[src/rtl/load_store_unit.sv]
// Load/store unit: one access at a time, byte-lane alignment, load extension and a bus-beat timeout.
// Optional macro LSU_MISALIGNED_SPLIT_EN splits misaligned accesses into two beats; when it is undefined, misaligned accesses are rejected.
module load_store_unit #(
  parameter int unsigned TIMEOUT_CYCLES = 255
) (
  input  logic        clk,
  input  logic        rst_n,
  input  logic        req_valid,
  output logic        req_ready,
  input  logic        req_is_store,
  input  logic [31:0] req_addr,
  input  logic [1:0]  req_width,
  input  logic        req_unsigned,
  input  logic [31:0] req_wdata,
  output logic        resp_valid,
  output logic [31:0] resp_rdata,
  output logic        resp_err,
  output logic        mem_req,
  output logic        mem_we,
  output logic [31:0] mem_addr,
  output logic [31:0] mem_wdata,
  output logic [3:0]  mem_be,
  input  logic        mem_ack,
  input  logic [31:0] mem_rdata
);
  typedef enum logic [1:0] {IDLE, BEAT1, BEAT2, RESP} state_e;

  localparam logic [1:0] W_NONE = 2'b00;
  localparam logic [1:0] W_BYTE = 2'b01;
  localparam logic [1:0] W_HALF = 2'b10;
  localparam logic [1:0] W_WORD = 2'b11;

  state_e      state_q, state_d;
  logic        split_q, split_d;
  logic        is_store_q, is_store_d;
  logic [1:0]  width_q, width_d;
  logic        unsigned_q, unsigned_d;
  logic [1:0]  off_q, off_d;
  logic [3:0]  be_hi_q, be_hi_d;
  logic [31:0] wdata_hi_q, wdata_hi_d;
  logic [31:0] rdata_lo_q, rdata_lo_d;
  logic [31:0] cnt_q, cnt_d;
  logic        mem_req_q, mem_req_d;
  logic        mem_we_q, mem_we_d;
  logic [31:0] mem_addr_q, mem_addr_d;
  logic [31:0] mem_wdata_q, mem_wdata_d;
  logic [3:0]  mem_be_q, mem_be_d;
  logic        resp_valid_q, resp_valid_d;
  logic [31:0] resp_rdata_q, resp_rdata_d;
  logic        resp_err_q, resp_err_d;

  logic [1:0]  req_off;
  logic [3:0]  req_be_base;
  logic [31:0] req_wdata_m;
  logic        req_misaligned;
  logic [7:0]  req_be_lanes;
  logic [63:0] req_wd_lanes;
  logic        issue;

  logic [63:0] ld_pair;
  logic [31:0] ld_word;
  logic [31:0] ld_ext;
  logic        timed_out;

  assign req_off = req_addr[1:0];

  always_comb begin
    req_be_base = '0;
    req_wdata_m = '0;
    case (req_width)
      W_BYTE: begin
        req_be_base = 4'b0001;
        req_wdata_m = {24'b0, req_wdata[7:0]};
      end
      W_HALF: begin
        req_be_base = 4'b0011;
        req_wdata_m = {16'b0, req_wdata[15:0]};
      end
      W_WORD: begin
        req_be_base = 4'b1111;
        req_wdata_m = req_wdata;
      end
      default: ;
    endcase
  end

  assign req_misaligned = ((req_width == W_HALF) && (req_off == 2'd3)) ||
                          ((req_width == W_WORD) && (req_off != 2'd0));

  // Upper halves hold the lanes that spill into the following word (second beat).
  assign req_be_lanes = {4'b0, req_be_base} << req_off;
  assign req_wd_lanes = {32'b0, req_wdata_m} << {req_off, 3'b000};

  assign ld_pair = (state_q == BEAT2) ? {mem_rdata, rdata_lo_q} : {32'b0, mem_rdata};
  assign ld_word = 32'(ld_pair >> {off_q, 3'b000});

  always_comb begin
    ld_ext = '0;
    case (width_q)
      W_BYTE: ld_ext = unsigned_q ? {24'b0, ld_word[7:0]}  : {{24{ld_word[7]}}, ld_word[7:0]};
      W_HALF: ld_ext = unsigned_q ? {16'b0, ld_word[15:0]} : {{16{ld_word[15]}}, ld_word[15:0]};
      W_WORD: ld_ext = ld_word;
      default: ld_ext = '0;
    endcase
  end

  assign timed_out = (TIMEOUT_CYCLES != 0) && (cnt_q == TIMEOUT_CYCLES - 1);

  always_comb begin
    state_d      = state_q;
    split_d      = split_q;
    is_store_d   = is_store_q;
    width_d      = width_q;
    unsigned_d   = unsigned_q;
    off_d        = off_q;
    be_hi_d      = be_hi_q;
    wdata_hi_d   = wdata_hi_q;
    rdata_lo_d   = rdata_lo_q;
    cnt_d        = cnt_q;
    mem_req_d    = mem_req_q;
    mem_we_d     = mem_we_q;
    mem_addr_d   = mem_addr_q;
    mem_wdata_d  = mem_wdata_q;
    mem_be_d     = mem_be_q;
    resp_valid_d = 1'b0;
    resp_rdata_d = '0;
    resp_err_d   = 1'b0;
    issue        = 1'b0;

    case (state_q)
      IDLE: begin
        if (req_valid) begin
          is_store_d = req_is_store;
          width_d    = req_width;
          unsigned_d = req_unsigned;
          off_d      = req_off;
          split_d    = 1'b0;
          if (req_width == W_NONE) begin
            state_d      = RESP;
            resp_valid_d = 1'b1;
          end else if (req_misaligned) begin
`ifdef LSU_MISALIGNED_SPLIT_EN
            split_d = 1'b1;
            issue   = 1'b1;
`else
            state_d      = RESP;
            resp_valid_d = 1'b1;
            resp_err_d   = 1'b1;
`endif
          end else begin
            issue = 1'b1;
          end
        end
      end
      BEAT1, BEAT2: begin
        if (mem_ack) begin
          mem_req_d = 1'b0;
          mem_we_d  = 1'b0;
          if ((state_q == BEAT1) && split_q) begin
            state_d     = BEAT2;
            rdata_lo_d  = mem_rdata;
            mem_req_d   = 1'b1;
            mem_we_d    = is_store_q;
            mem_addr_d  = mem_addr_q + 32'd4;
            mem_be_d    = be_hi_q;
            mem_wdata_d = wdata_hi_q;
            cnt_d       = '0;
          end else begin
            state_d      = RESP;
            resp_valid_d = 1'b1;
            resp_rdata_d = is_store_q ? '0 : ld_ext;
          end
        end else if (timed_out) begin
          mem_req_d    = 1'b0;
          mem_we_d     = 1'b0;
          state_d      = RESP;
          resp_valid_d = 1'b1;
          resp_err_d   = 1'b1;
        end else begin
          cnt_d = cnt_q + 32'd1;
        end
      end
      RESP: state_d = IDLE;
      default: state_d = IDLE;
    endcase

    if (issue) begin
      state_d     = BEAT1;
      mem_req_d   = 1'b1;
      mem_we_d    = req_is_store;
      mem_addr_d  = {req_addr[31:2], 2'b00};
      mem_be_d    = req_be_lanes[3:0];
      mem_wdata_d = req_is_store ? req_wd_lanes[31:0] : '0;
      be_hi_d     = req_be_lanes[7:4];
      wdata_hi_d  = req_is_store ? req_wd_lanes[63:32] : '0;
      cnt_d       = '0;
    end
  end

  always_ff @(posedge clk or negedge rst_n) begin
    if (!rst_n) begin
      state_q      <= IDLE;
      split_q      <= 1'b0;
      is_store_q   <= 1'b0;
      width_q      <= W_NONE;
      unsigned_q   <= 1'b0;
      off_q        <= '0;
      be_hi_q      <= '0;
      wdata_hi_q   <= '0;
      rdata_lo_q   <= '0;
      cnt_q        <= '0;
      mem_req_q    <= 1'b0;
      mem_we_q     <= 1'b0;
      mem_addr_q   <= '0;
      mem_wdata_q  <= '0;
      mem_be_q     <= '0;
      resp_valid_q <= 1'b0;
      resp_rdata_q <= '0;
      resp_err_q   <= 1'b0;
    end else begin
      state_q      <= state_d;
      split_q      <= split_d;
      is_store_q   <= is_store_d;
      width_q      <= width_d;
      unsigned_q   <= unsigned_d;
      off_q        <= off_d;
      be_hi_q      <= be_hi_d;
      wdata_hi_q   <= wdata_hi_d;
      rdata_lo_q   <= rdata_lo_d;
      cnt_q        <= cnt_d;
      mem_req_q    <= mem_req_d;
      mem_we_q     <= mem_we_d;
      mem_addr_q   <= mem_addr_d;
      mem_wdata_q  <= mem_wdata_d;
      mem_be_q     <= mem_be_d;
      resp_valid_q <= resp_valid_d;
      resp_rdata_q <= resp_rdata_d;
      resp_err_q   <= resp_err_d;
    end
  end

  assign req_ready  = (state_q == IDLE);
  assign resp_valid = resp_valid_q;
  assign resp_rdata = resp_rdata_q;
  assign resp_err   = resp_err_q;
  assign mem_req    = mem_req_q;
  assign mem_we     = mem_we_q;
  assign mem_addr   = mem_addr_q;
  assign mem_wdata  = mem_wdata_q;
  assign mem_be     = mem_be_q;

endmodule

[config.mk]
export PLATFORM = ihp-sg13g2
export DESIGN_NAME = load_store_unit
export DESIGN_NICKNAME = d
export VERILOG_FILES = /design/src/rtl/load_store_unit.sv
export SDC_FILE = /design/constraint.sdc
export NUM_CORES = 1
export LEC_CHECK = 0
export ABC_AREA = 1
export BUFFER_PORTS_ARGS = -buffer_cell sg13g2_buf_2
export CORE_MARGIN = 24
export CORE_UTILIZATION = 30
export DETAILED_ROUTE_END_ITERATION = 8
export RECOVER_POWER = 50
export SETUP_SLACK_MARGIN = 0.1
export SYNTH_ARGS = -nofsm -noshare
export SYNTH_HDL_FRONTEND = slang
export SYNTH_SLANG_ARGS = --single-unit
[constraint.sdc]
create_clock -name clk -period 3.7 [get_ports clk]
set_input_delay 0.74 -clock clk [delete_from_list [all_inputs] [get_ports clk]]
set_output_delay 0.74 -clock clk [all_outputs]
set_load 0.03 [all_outputs]
---- After elaboration in Yosys (flattened, before gate mapping) ----
Index checks and enable logic that the tools add are counted.
operators by class
  $add $sub $neg .......................... 1
  eq/ne operators ......................... 16
  shifts and indexed selects .............. 3
  mux-type cells .......................... 43
  reduce and logical (&&, ||, !) cells .... 15
operators by type and width
  kind                                                                      count
  32-bit two-way mux                                                        12
  32-bit case mux with 3 select lines                                       2
  64-bit two-way mux                                                        1
  64-bit by 5-bit right shift with 32-bit output                            1
  32-bit by 1-bit adder with 32-bit output (second input constant)          1
  32-bit by 8-bit equality test with 1-bit output (second input constant)   1
  32-bit by 5-bit << shifter with 32-bit output                             1
  1-bit two-way mux                                                         17
  2-bit equality test (second input constant)                               7
  2-bit two-way mux                                                         6
  4-bit case mux with 3 select lines                                        1
  3-bit AND reduction                                                       3
  2-bit by 1-bit equality test with 1-bit output (second input constant)    3
  2-bit case mux with 3 select lines                                        1
  2-bit nonzero test                                                        3
  2-bit zero test                                                           2
  4-bit two-way mux                                                         1
  4-bit by 1-bit inequality test with 1-bit output (second input constant)  1
  4-bit inequality test (second input constant)                             1
  1-bit case mux with 2 select lines                                        2
  2-bit AND reduction                                                       2
  4-bit by 2-bit << shifter with 4-bit output                               1
  3-bit by 2-bit inequality test with 1-bit output (second input constant)  1
  3-bit inequality test (second input constant)                             1
  other kinds (5)                                                           6
word-level totals
  bits in registers ....................... 144
  bits of input ports ..................... 104
  word-level logic and storage cells ...... 92

---- Depth between registers and ports, before layout ----
Gate-level depths: netlist of run 1.
  word-level depth ........................ 9
  gate-level depth with buffers ........... 14
  depth with buffers taken out ............ 14

---- Least setup slack after synthesis of run 1 ----
OpenSTA, ideal clock, no wires.
  path kind ............................... input port to flip-flop
  start ................................... in req_addr[0]
  end ..................................... reg mem_addr_q[10], in the netlist mem_addr[10]
  library setup time ...................... 0.122 ns
  data arrival time ....................... 1.757 ns
  path slack .............................. 1.821 ns
  stages on the path ...................... 9
  buffers on the path ..................... 4
  cell sequence ........................... buf_1 > inv_1 > a21oi_1 > o21ai_1 > nand3_1 > buf_1 > buf_1 > buf_1 > mux2_1
on the way
  longest elaborated chain between the ends .. 9
  elaborated cells between the ends (all ways) .. 12
  those cells by class .................... 1 x eq/ne; 4 x mux; 7 x reduce/logical
ends and longest elaborated chain
  what                                                              line    RTL
  start, declared                                                   11      input logic [31:0] req_addr,
  2-bit equality test / 2-bit nonzero test (equally long branches)  87, 88
  1-bit logical AND (on tied branches)                              87, 88
  1-bit logical OR (*)                                              87      assign req_misaligned = ((req_width == W_HALF) && (req_off == 2'd3)) ||
  1-bit two-way mux (*)                                             141     end else if (req_misaligned) begin
  1-bit two-way mux (*)                                             138     if (req_width == W_NONE) begin
  1-bit two-way mux (*)                                             132     if (req_valid) begin
  1-bit two-way mux (*)                                             130     case (state_q)
  2-bit nonzero test (no source line)                               --
  3-bit AND reduction (no source line) (*)                          --
  end signal, assigned                                              233     mem_addr_q <= mem_addr_d;
  end, declared                                                     45      logic [31:0] mem_addr_q, mem_addr_d;
Mark *: on every way between the ends. The rest lies on a longest branch, timed or not.
A chain may end at the register's enable or synchronous reset.

---- Final worst setup path of run 1 ----
  start ................................... in req_addr[0]
  end ..................................... reg mem_addr_q[14], in the netlist mem_addr[14]
Same word-level chain as after synthesis.

==> summary.md, run 1 <==
| Metric | Value |
|---|---|
| Status | `finished, violations left` |
| Violated checks | `fanout limit` |
| Max-fanout violation count | `1` |
| Via count | `6776` |
| Xor/xnor share of the synthesized area | `0` |
| Final period util | `0.551` |
| Hold slack | `roughly 0.29 ns` |
| Metal4 wire len | `about 900 um` |
| DRT iter0 DRCs | `350` |
| Complex-gate fraction of the synthesized area | `0.138` |
| Row cnt | `between 50 and 60` |
| Max_cap viols | `0` |
| Clock skew | `~0.0067 ns` |
| Avg Vias per Cell | `~5.9` |
| CP Cell Sequence | `buf_1 -> inv_1 -> a21oi_1 -> o21ai_1 -> nand3_1 -> buf_1 -> buf_1 -> buf_1 -> buf_1 -> mux2_1` |
| CP max stage cell | `buf_1` |
| Largest net degree at the start of global routing | `17` |
| Hpwl dp | `about 28 mm` |
| DP Worst Slack | `around 1.3 ns` |
| R2r startpoint | `state_q[1]` |
| Max Fclk | `roughly 0.5 GHz` |
| RSZ-0062 raised after global routing | `false` |
| Register area share after synthesis | `0.525` |
| Final Critical Period | `2.04 ns` |
| Overall routing resource usage | `0.0672` |
| Final core occ | `0.391` |
| Hold Violations, Final | `0` |
| Detailed-route DRC error count | `0` |
| Die width | `~260 um` |
| Net count, final | `1249` |
| Leak | `around 1700 nW` |
| VDD IR-drop max | `approximately 8 mV` |
| Library cells used by synthesis | `31` |
| Tightest Hold Check Type | `reg -> reg` |
| CTS Root Cell | `buf_8` |
| Critical path buffers and inverters | `6` |
| First-pass GRT wire length | `between 50 and 60 mm` |
| Multiplexer area fraction after synthesis | `0.0617` |
| Crit path top cell by count | `buf_1` |
| Layout cell share with drive strength beyond 1 | `0.160` |
| CP Launch Point | `req_addr[0]` |
| Yosys reg bits | `142` |
| Core Box Area | `between 0.04 and 0.05 mm2` |
| Clock buffer depth | `3` |
| Post-synth top area share | `0.525` |
| Port Buffers | `~210` |
| H-tree depth | `5` |
| Total negative setup slack | `0 ns` |
| Post-cts resize count | `0` |
| Final Setup Violations | `0` |
| Startpoint types | `input pin` |
| CP required | `~4 ns` |
| Initial Util | `0.309` |
| Post-CTS setup buffers | `0` |
| Routed WL | `approximately 34 mm` |
| WL Metal2 | `roughly 17 mm` |
| TritonCTS Buffers | `49` |
| Area delta synth->final | `26.6%` |
| Clock transition at the registers of the reported paths | `~0.03 ns` |
| Count leader, synth | `dfrbpq_1` |
| Main combinational cell family by area after synthesis | `simple AND/OR/NAND/NOR gates` |
| Die height | `roughly 260 um` |
| Mean routed wirelength per cell | `29.5 um` |
| Post-synth top flop | `dfrbpq_1` |
| Worst-Skew Late Latency | `0.37 ns` |
| Total gr overflow | `0` |
| Avg Inst Size Synth | `between 15 and 20 um2` |
| Ports | `209` |
| Simple-gate share of the synthesized area | `0.205` |
| Top Family by Delay on Critical Path | `buffers and inverters` |
| Synthesis Warnings | `1` |
| Antenna diode count | `0` |
| Cell accounting for the most synthesized area | `dfrbpq_1` |
| Worst Path Arrival | `2.29 ns` |
| Clock Sink Count | `about 140` |
| Die footprint | `between 0.06 and 0.07 mm2` |
| Synth area leaders | `dfrbpq_1 53%, mux2_1 6.2%, nand2_1 6.0%` |
| Actual slew at the worst max-slew pin | `0.547 ns` |
| Hold_sp | `cnt_q[7]` |
| Synth Instances | `roughly 850` |
| TritonRoute pass-1 iters | `5` |
| PwrDens | `~380 mW/mm2` |
| # Taps | `0` |
| Initial antenna violation count | `0` |
| Worst-path maximum fanout | `8` |
| CTS tree | `built` |
| Fin. max-slew vios | `0` |
| GP Congestion | `between 0.5 and 0.6` |
| CP peak stage delay | `roughly 0.25 ns` |
| Post-synth top cells | `142 x dfrbpq_1, 110 x nand2_1, 94 x inv_1` |
| Setup Crit Path Kind | `in -> reg` |
| Mapped Area | `0.0132 mm2` |
| DRT antenna net count | `0` |
| Hold-fix buffers, CTS | `0` |
| Crit path capture type | `register` |
| Worst rel slew slack | `0.782` |
| Final WS setup | `~1.7 ns` |
| Vias in the first global route | `7119` |
| Metal3 routed WL | `between 15 and 20 mm` |
## worst paths after layout
path / endpoint / slack, ns / depth (start not counted)
max reg2reg: cnt_q[31] / 1.77 / 12
max: mem_addr[14] / 1.66 / 10
min: cnt_q[7] / 0.29 / 2
min in group asynchronous: mem_addr[9] / 0.75 / 1
max in group asynchronous: mem_wdata[31] / 2.00 / 5
min reg2reg: cnt_q[7] / 0.29 / 2
## sequential cells by signal, indices dropped and copies added (netlist names)
| register | flops |
|---|---|
| resp_valid | 1 |
| resp_rdata | 32 |
| width_q | 2 |
| mem_we | 1 |
| mem_be | 4 |
| mem_wdata | 32 |
| unsigned_q | 1 |
| state_q | 2 |
| is_store_q | 1 |
| cnt_q | 32 |
| off_q | 2 |
| mem_addr | 30 |
| resp_err | 1 |
| mem_req | 1 |
## layout make-up
class                           count  area (um2)
Fill cell                        2788       26100
Sequential cell                   142        6960
Multi-Input combinational cell    563        5350
Timing Repair Buffer              290        2320
Clock buffer                       49        1500
Inverter                           97         541
Clock inverter                     14        76.2
Tie cell                            2        14.5
## cell families after synthesis
| family | after synthesis |
|---|---|
| and+or+nand+nor | 330 |
| AOI/OAI and AO/OA | 188 |
| buffers and inverters | 147 |
| DFF | 142 |
| muxes | 45 |
| other | 1 |
## through the flow
stage	area (um2)	total power (W)	std cells
floorplan	13200	0.00399	854
global placement	15400	0.00464	1094
detailed placement	15400	0.00466	1094
CTS	16900	0.00654	1157
global route	16800	0.00673	1157
finish	16800	0.00641	1157
## power breakdown
| part | internal [W] | switching, W |
|---|---|---|
| sequential | 0.00273 | 0.000160 |
| combinational | 0.000567 | 0.00110 |
| clock | 0.00129 | 0.000562 |
| total | 0.00458 | 0.00182 |
## per-layer routing
| metal | vias up | share of wire | global-route usage |
|---|---|---|---|
| Metal5 | - | 0.00015 | 0 |
| Metal3 | 146 | 0.48 | 0.115 |
| Metal1 | 3541 | - | - |
| Metal4 | 4 | 0.026 | 0.00144 |
| Metal2 | 3085 | 0.49 | 0.157 |
## layout by cell type, fill, tap and decap left out, types with 5 or more instances in the layout
cell        n
nand2b_1   14
a21oi_1    67
nand2_2     5
buf_2     120
inv_1     108
buf_1     170
a221oi_1    6
buf_8      33
o21ai_1    86
a21o_1     19
a22oi_1    10
nor2_1     93
buf_16     16
dfrbpq_1  142
mux2_1     45
nor4_1      8
nand3_1    36
nand2_1   111
nor2b_1     6
nor3_1     42
## worst min-delay path, cell delays in order, from the launching register on
cell and delay [ns]:
dfrbpq_1 0.18, a21oi_1 0.05, nor3_1 0.03
Power figures use the tool's default switching activity.
==> run 2: changes to the inputs <==
clock period = 1.72 ns   (was 3.7 ns; I/O delays follow)
==> run 2 against run 1 <==
Compared with the run above: the flow still finishes with violations (fanout limit); clock power up 120%; non-clock buffer count rose by 40; sequential share of layout area decreased by 1.0 points; hold slack got worse by 0.14 ns; combinational power grew 130%; sequential cell count is the same; sequential power rose by 120%; first-iteration DRC count grew 30%; cell count is 3.5% higher; highest routed layer unchanged.
==> summary.md, run 2 (same netlist as run 1, synthesis figures left out) <==
| Metric | Value |
|---|---|
| Status | `finished, violations left` |
| Violated checks | `fanout limit` |
| Initial antenna violation count | `0 (unchanged)` |
| CP peak stage delay | `0.19 ns (-0.06 ns)` |
| Placed cells | `1116 (+2.0%)` |
| Hold_sp | `req_unsigned` |
| Die height | `258 um (unchanged)` |
| Fillers | `2731 (-2.0%)` |
| DP Worst Slack | `0.147 ns (-1.15 ns)` |
| CTS tree | `built` |
| Final WS setup | `0.158 ns (-1.50 ns)` |
| DRT iter0 DRCs | `454 (+30%)` |
| Clock transition at the registers of the reported paths | `0.03 ns (about the same)` |
| Hpwl dp | `28.5 mm (+2.3%)` |
| Core Box Area | `0.0428 mm2 (unchanged)` |
| Max_cap viols | `0 (unchanged)` |
| Ports | `209 (unchanged)` |
| Actual slew at the worst max-slew pin | `0.522 ns (-0.0245 ns)` |
| Setup Crit Path Kind | `reg -> reg` |
| Min-Delay Endpoint | `unsigned_q` |
| Routed WL | `35.4 mm (+3.6%)` |
| Reg2reg end | `cnt_q[31]` |
| Port Buffers | `206 (unchanged)` |
| Area delta synth->final | `30.0%` |
| Vias in the first global route | `7229 (+1.5%)` |
| Sequential cell area | `0.00697 mm2 (+0.21%)` |
| Critical path buffers and inverters | `1 (-5)` |
| GP Congestion | `0.553 (-1.3%)` |
| Tightest Hold Check Type | `in -> reg` |
| # Taps | `0 (unchanged)` |
| Pwr Total | `0.0140 W (+120%)` |
| Fin. max-slew vios | `0 (unchanged)` |
| PwrDens | `815 mW/mm2 (+110%)` |
| Initial Util | `0.309 (unchanged)` |
| Commonest non-fill, non-tap cell in the layout | `buf_2` |
| CTS Root Cell | `buf_8` |
| Final period util | `0.908` |
| Max Fclk | `0.640 GHz` |
| VDD IR-drop max | `12.0 mV (+54%)` |
| TritonCTS Buffers | `49 (unchanged)` |
| Worst reg2reg setup slack | `0.16 ns (-1.61 ns)` |
| Final Critical Period | `~1.6 ns` |
| Worst hold stages | `3 (+1)` |
| Multi-input logic area | `0.00538 mm2 (+0.61%)` |
| Avg Vias per Cell | `5.88 (+0.41%)` |
| Leak | `1690 nW (-0.74%)` |
| Crit path capture type | `register` |
| Startpoint types | `register` |
| DRT antenna net count | `0 (unchanged)` |
| Worst rel slew slack | `0.792 (+0.00979)` |
| CP required | `1.97 ns (-1.98 ns)` |
| Worst-Skew Late Latency | `0.37 ns (about the same)` |
| Largest net degree at the start of global routing | `17 (unchanged)` |
| Finished Layout Cells | `1197 (+3.5%)` |
| Overall routing resource usage | `0.0682 (+0.000955)` |
| Layout cell share with drive strength beyond 1 | `0.212 (+0.0523)` |
| Commonest non-fill, non-tap cells in the layout | `169 x buf_2, 158 x buf_1, 134 x dfrbpq_1` |
| R2r startpoint | `cnt_q[4]` |
| Antenna diode count | `0 (unchanged)` |
| Top Family by Delay on Critical Path | `simple AND/OR/NAND/NOR gates` |
| CP Cell Sequence | `nand2_2 -> inv_4 -> nand2_2 -> nor2_2 -> nand3_1 -> nor2_2 -> nand3_1 -> nor3_2 -> nand3_1 -> nor3_2 -> nand2_2 -> nand2b_2 -> nor2b_2` |
| H-tree depth | `5 (unchanged)` |
| Via count | `7039 (+3.9%)` |
| Clock skew | `0.00598 ns (-0.000730 ns)` |
| Total gr overflow | `0 (unchanged)` |
| R2r worst-path depth | `13 (+1)` |
| Clock buffer depth | `3 (unchanged)` |
| Worst-path maximum fanout | `4 (-4)` |
| TritonRoute pass-1 iters | `5 (unchanged)` |
| Row cnt | `54 (unchanged)` |
| Worst Path Arrival | `1.81 ns (-0.48 ns)` |
| Hold slack | `0.156 ns (-0.139 ns)` |
| Detailed-route DRC error count | `0 (unchanged)` |
| Die footprint | `0.0666 mm2 (unchanged)` |
| Mean routed wirelength per cell | `29.5 um (+0.18%)` |
| Net count, final | `1289 (+3.2%)` |
| Hold Violations, Final | `0 (unchanged)` |
| First-pass GRT wire length | `51.1 mm (+1.2%)` |
| Die width | `258 um (unchanged)` |
| Max-fanout violation count | `1 (unchanged)` |
| CP max stage cell | `dfrbpq_2` |
| Final Setup Violations | `0 (unchanged)` |
| Clock Sink Count | `142 (unchanged)` |
| Total negative setup slack | `0 ns (unchanged)` |
| RSZ-0062 raised after global routing | `true` |
==> run 2: changes by cell type in the layout (fill, tap and decap cells not counted), moves of 2 or more <==
cell	before	now
buf_2	120	169
buf_1	170	158
dfrbpq_1	142	134
dfrbpq_2	0	8
nor2_1	93	89
nor2_2	3	7
buf_4	0	3
nand2_1	111	109
nand2_2	5	7
==> run 2: cell type report <==
type	instances	share of cell area
timing repair buffer	330	0.158
multi-input combinational	563	0.312
clock inverter	14	0.00443
inverter	97	0.0315
clock buffer	49	0.0874
tie	2	0.000843
sequential	142	0.405
==> run 2: worst max path at each step <==
stage                            from             to  slack (ns)  cells after the start
after floorplan           req_addr[0]   mem_addr[10]        0.24                      9
after global placement    req_addr[0]      cnt_q[13]        0.19                      9
after detailed placement  req_addr[0]  mem_wdata[27]        0.15                     10
after CTS                  state_q[1]      cnt_q[31]        0.15                     12
after global routing         cnt_q[4]      cnt_q[31]        0.02                     13
final                        cnt_q[4]      cnt_q[31]        0.16                     13
==> run 2: where the power goes <==
| part | internal [W] | total (W) | switching, W |
|---|---|---|---|
| registers | 0.00587 | 0.00623 | 0.000367 |
| clock network | 0.00278 | 0.00401 | 0.00123 |
| logic | 0.00138 | 0.00378 | 0.00241 |
| total | 0.0100 | 0.0140 | 0.00400 |
==> run 2: worst min-delay path: stages <==
cell     delay, ns
buf_2         0.06
nor2_1        0.05
a21oi_1       0.03
==> run 2: metal layers <==
| metal | up-vias | GRT usage | wire, um |
|---|---|---|---|
| Metal4 | 2 | 0 | 980 |
| Metal5 | - | 0 | 5 |
| Metal3 | 173 | 0.118 | 16800 |
| Metal1 | 3622 | - | - |
| Metal2 | 3242 | 0.159 | 17600 |
==> run 2: timing repair <==
item                       CTS  global route
setup buffers                0            18
setup endpoints to repair    0            19
hold buffers                 0             0
resized for setup            0            16
==> run 2: through the flow <==
step / utilization / instance area, um2
floorplan: - / 13200
global placement: 0.363 / 15500
detailed placement: 0.363 / 15500
CTS: 0.400 / 17100
global route: 0.402 / 17200
finish: 0.402 / 17200
==> run 3: changes to the inputs <==
CORE_MARGIN = 20   (was 24)
clock period = 1.95 ns   (was 1.72 ns; I/O delays follow)
==> run 3 against run 2 <==
Compared with the run above: sequential cell count did not move; register-to-register slack gained 0.12 ns; the flow still finishes with violations (fanout limit); hold slack improved by 0.059 ns; design area shrank 1.3%; sequential power down 12%.
==> summary.md, run 3 (same netlist as run 1, synthesis figures left out) <==
| Metric | Value |
|---|---|
| Status | `finished, violations left` |
| Violated checks | `fanout limit` |
| Leak | `1710 nW (+1.1%)` |
| Setup Crit Path Kind | `reg -> reg` |
| Clock Sink Count | `142 (unchanged)` |
| Post-CTS setup buffers | `0 (unchanged)` |
| Clock skew | `0.00467 ns (-0.00132 ns)` |
| Top Family by Delay on Critical Path | `simple AND/OR/NAND/NOR gates` |
| Worst-path maximum fanout | `4 (unchanged)` |
| Startpoint types | `register` |
| Switch Pwr | `0.00347 W (-13%)` |
| Layout cell share with drive strength beyond 1 | `0.184 (-0.0284)` |
| WL Metal2 | `17.0 mm (-3.2%)` |
| # Taps | `0 (unchanged)` |
| First-pass GRT wire length | `49.9 mm (-2.4%)` |
| Hold Violations, Final | `0 (unchanged)` |
| Metal4 usage | `0.000701 (+0.000701)` |
| CP required | `2.20 ns (+0.23 ns)` |
| Tightest Hold Check Type | `in -> reg` |
| Hold_sp | `req_addr[31]` |
| CP peak stage delay | `0.21 ns (+0.02 ns)` |
| Antenna diode count | `0 (unchanged)` |
| Comb power frac | `0.266 (-0.004)` |
| Fin. max-slew vios | `0 (unchanged)` |
| DRT antenna net count | `0 (unchanged)` |
| Worst rel slew slack | `0.808 (+0.0158)` |
| CP max stage cell | `dfrbpq_1` |
| Max Fclk | `0.598 GHz (-6.6%)` |
| Switching Share | `0.283 (-0.00198)` |
| Clock group share of total power | `0.286 (about the same)` |
| Max_cap viols | `0 (unchanged)` |
| DRT iter0 DRCs | `307 (-32%)` |
| Critical path buffers and inverters | `1 (unchanged)` |
| PwrDens | `721 mW/mm2 (-12%)` |
| CTS Root Cell | `buf_8` |
| Worst Path Arrival | `1.92 ns (+0.11 ns)` |
| Vias in the first global route | `7087 (-2.0%)` |
| Clock transition at the registers of the reported paths | `0.03 ns (about the same)` |
| Net count, final | `1262 (-2.1%)` |
| Initial antenna violation count | `0 (unchanged)` |
| Detailed-route DRC error count | `0 (unchanged)` |
| Port Buffers | `206 (unchanged)` |
| Metal3 routed WL | `15.8 mm (-6.1%)` |
| Reg2reg end | `cnt_q[31]` |
| Commonest non-fill, non-tap cell in the layout | `buf_1` |
| Worst-Skew Late Latency | `0.37 ns (about the same)` |
| Worst reg2reg setup slack | `0.28 ns (+0.12 ns)` |
| Overall routing resource usage | `0.0707 (+0.00256)` |
| H-tree depth | `5 (unchanged)` |
| CTS tree | `built` |
| Total negative setup slack | `0 ns (unchanged)` |
| Final Critical Period | `1.67 ns (+0.110 ns)` |
| Pint | `0.00878 W (-12%)` |
| GR Util Metal3 | `0.117 (-0.000440)` |
| Mean routed wirelength per cell | `28.9 um (-2.2%)` |
| Metal4 wire len | `1.01 mm (+3.4%)` |
| Core Box Area | `0.0428 mm2 (unchanged)` |
| Sequential Power Share | `0.448 (+0.003)` |
| Ports | `209 (unchanged)` |
| Final period util | `0.858 (-0.0505)` |
| TritonCTS Buffers | `49 (unchanged)` |
| DP Worst Slack | `0.253 ns (+0.106 ns)` |
| Busiest grt layer | `Metal2` |
| Post-cts resize count | `0 (unchanged)` |
| Avg Vias per Cell | `5.87 (-0.22%)` |
| Worst hold stages | `2 (-1)` |
| RSZ-0062 raised after global routing | `false` |
| Commonest non-fill, non-tap cells in the layout | `157 x buf_1, 142 x dfrbpq_1, 141 x buf_2` |
| Max-fanout violation count | `1 (unchanged)` |
| Initial Util | `0.309 (unchanged)` |
| Min-Delay Endpoint | `mem_addr[31]` |
| R2r worst-path depth | `13 (unchanged)` |
| CP Cell Sequence | `nand2_2 -> inv_2 -> nand2_2 -> nor2_2 -> nand3_1 -> nor2_2 -> nand3_1 -> nor3_2 -> nand3_1 -> nor3_2 -> nand2_2 -> nand2b_2 -> nor2b_2` |
| Metal2 GRT Util | `0.171 (+0.0115)` |
| Fillers | `2714 (-0.62%)` |
| Via count | `6865 (-2.5%)` |
| Crit path capture type | `register` |
| Final WS setup | `0.277 ns (+0.120 ns)` |
| TritonRoute pass-1 iters | `4 (-1)` |
| Die footprint | `0.0625 mm2 (-6.1%)` |
| Largest net degree at the start of global routing | `17 (unchanged)` |
| Total gr overflow | `0 (unchanged)` |
| VDD IR-drop max | `11.7 mV (-3.1%)` |
| Final Setup Violations | `0 (unchanged)` |
| Area delta synth->final | `28.3%` |
| Routed WL | `33.8 mm (-4.4%)` |
| Hold-fix buffers, CTS | `0 (unchanged)` |
| Clock buffer depth | `3 (unchanged)` |
| R2r startpoint | `cnt_q[6]` |
| Row cnt | `54 (unchanged)` |
| Hpwl dp | `27.6 mm (-2.9%)` |
| Die width | `250 um (-3.1%)` |
| Actual slew at the worst max-slew pin | `0.482 ns (-0.0396 ns)` |
| Die height | `250 um (-3.1%)` |
| GP Congestion | `0.546 (-1.3%)` |
==> run 3: cell count changes in the layout (fill, tap and decap cells not counted), sizes merged <==
cell,previous run,this run
buf,379,352
==> run 3: how the worst max path moves through the flow <==
stage / start / end / slack, ns / cells after the start
floorplan: req_addr[0] / mem_addr[10] / 0.42 / 9
global placement: req_width[0] / mem_addr[18] / 0.32 / 9
detailed placement: req_width[0] / mem_addr[18] / 0.25 / 9
CTS: cnt_q[4] / cnt_q[31] / 0.27 / 13
global route: cnt_q[0] / cnt_q[31] / 0.11 / 11
finish: cnt_q[6] / cnt_q[31] / 0.28 / 13
==> run 3: routing by layer <==
| layer | share of wire | up-vias |
|---|---|---|
| Metal3 | 0.47 | 186 |
| Metal2 | 0.50 | 3118 |
| Metal5 | 0 | - |
| Metal4 | 0.030 | 0 |
| Metal1 | - | 3561 |
==> run 3: final cells by class <==
| class | instances | area (um2) | share of cell area |
|---|---|---|---|
| Inverter | 97 | 541 | 0.0318 |
| Multi-Input combinational cell | 563 | 5360 | 0.315 |
| Timing Repair Buffer | 303 | 2540 | 0.149 |
| Tie cell | 2 | 14.5 | 0.000854 |
| Clock buffer | 49 | 1500 | 0.0885 |
| Clock inverter | 14 | 76.2 | 0.00449 |
| Sequential cell | 142 | 6960 | 0.409 |
==> run 3: power by group through the flow <==
stage	logic [W]	clock network, W	registers, W
3_3_place_gp	0.00332	0	0.00554
2_1_floorplan	0.00148	0	0.00609
6_report	0.00325	0.00350	0.00549
3_5_place_dp	0.00333	0	0.00555
5_1_grt	0.00355	0.00371	0.00558
4_1_cts	0.00335	0.00356	0.00552
==> run 3: stage by stage <==
stage	hold slack (ns)	total power, W	area (um2)	util	std cells
6_report	0.215	0.0122	17000	0.397	1170
5_1_grt	0.178	0.0128	17000	0.397	1170
4_1_cts	0.184	0.0124	17100	0.400	1168
3_5_place_dp	0.287	0.00888	15500	0.363	1105
3_3_place_gp	0.286	0.00886	15500	0.363	1104
2_1_floorplan	0.269	0.00757	13200	-	854
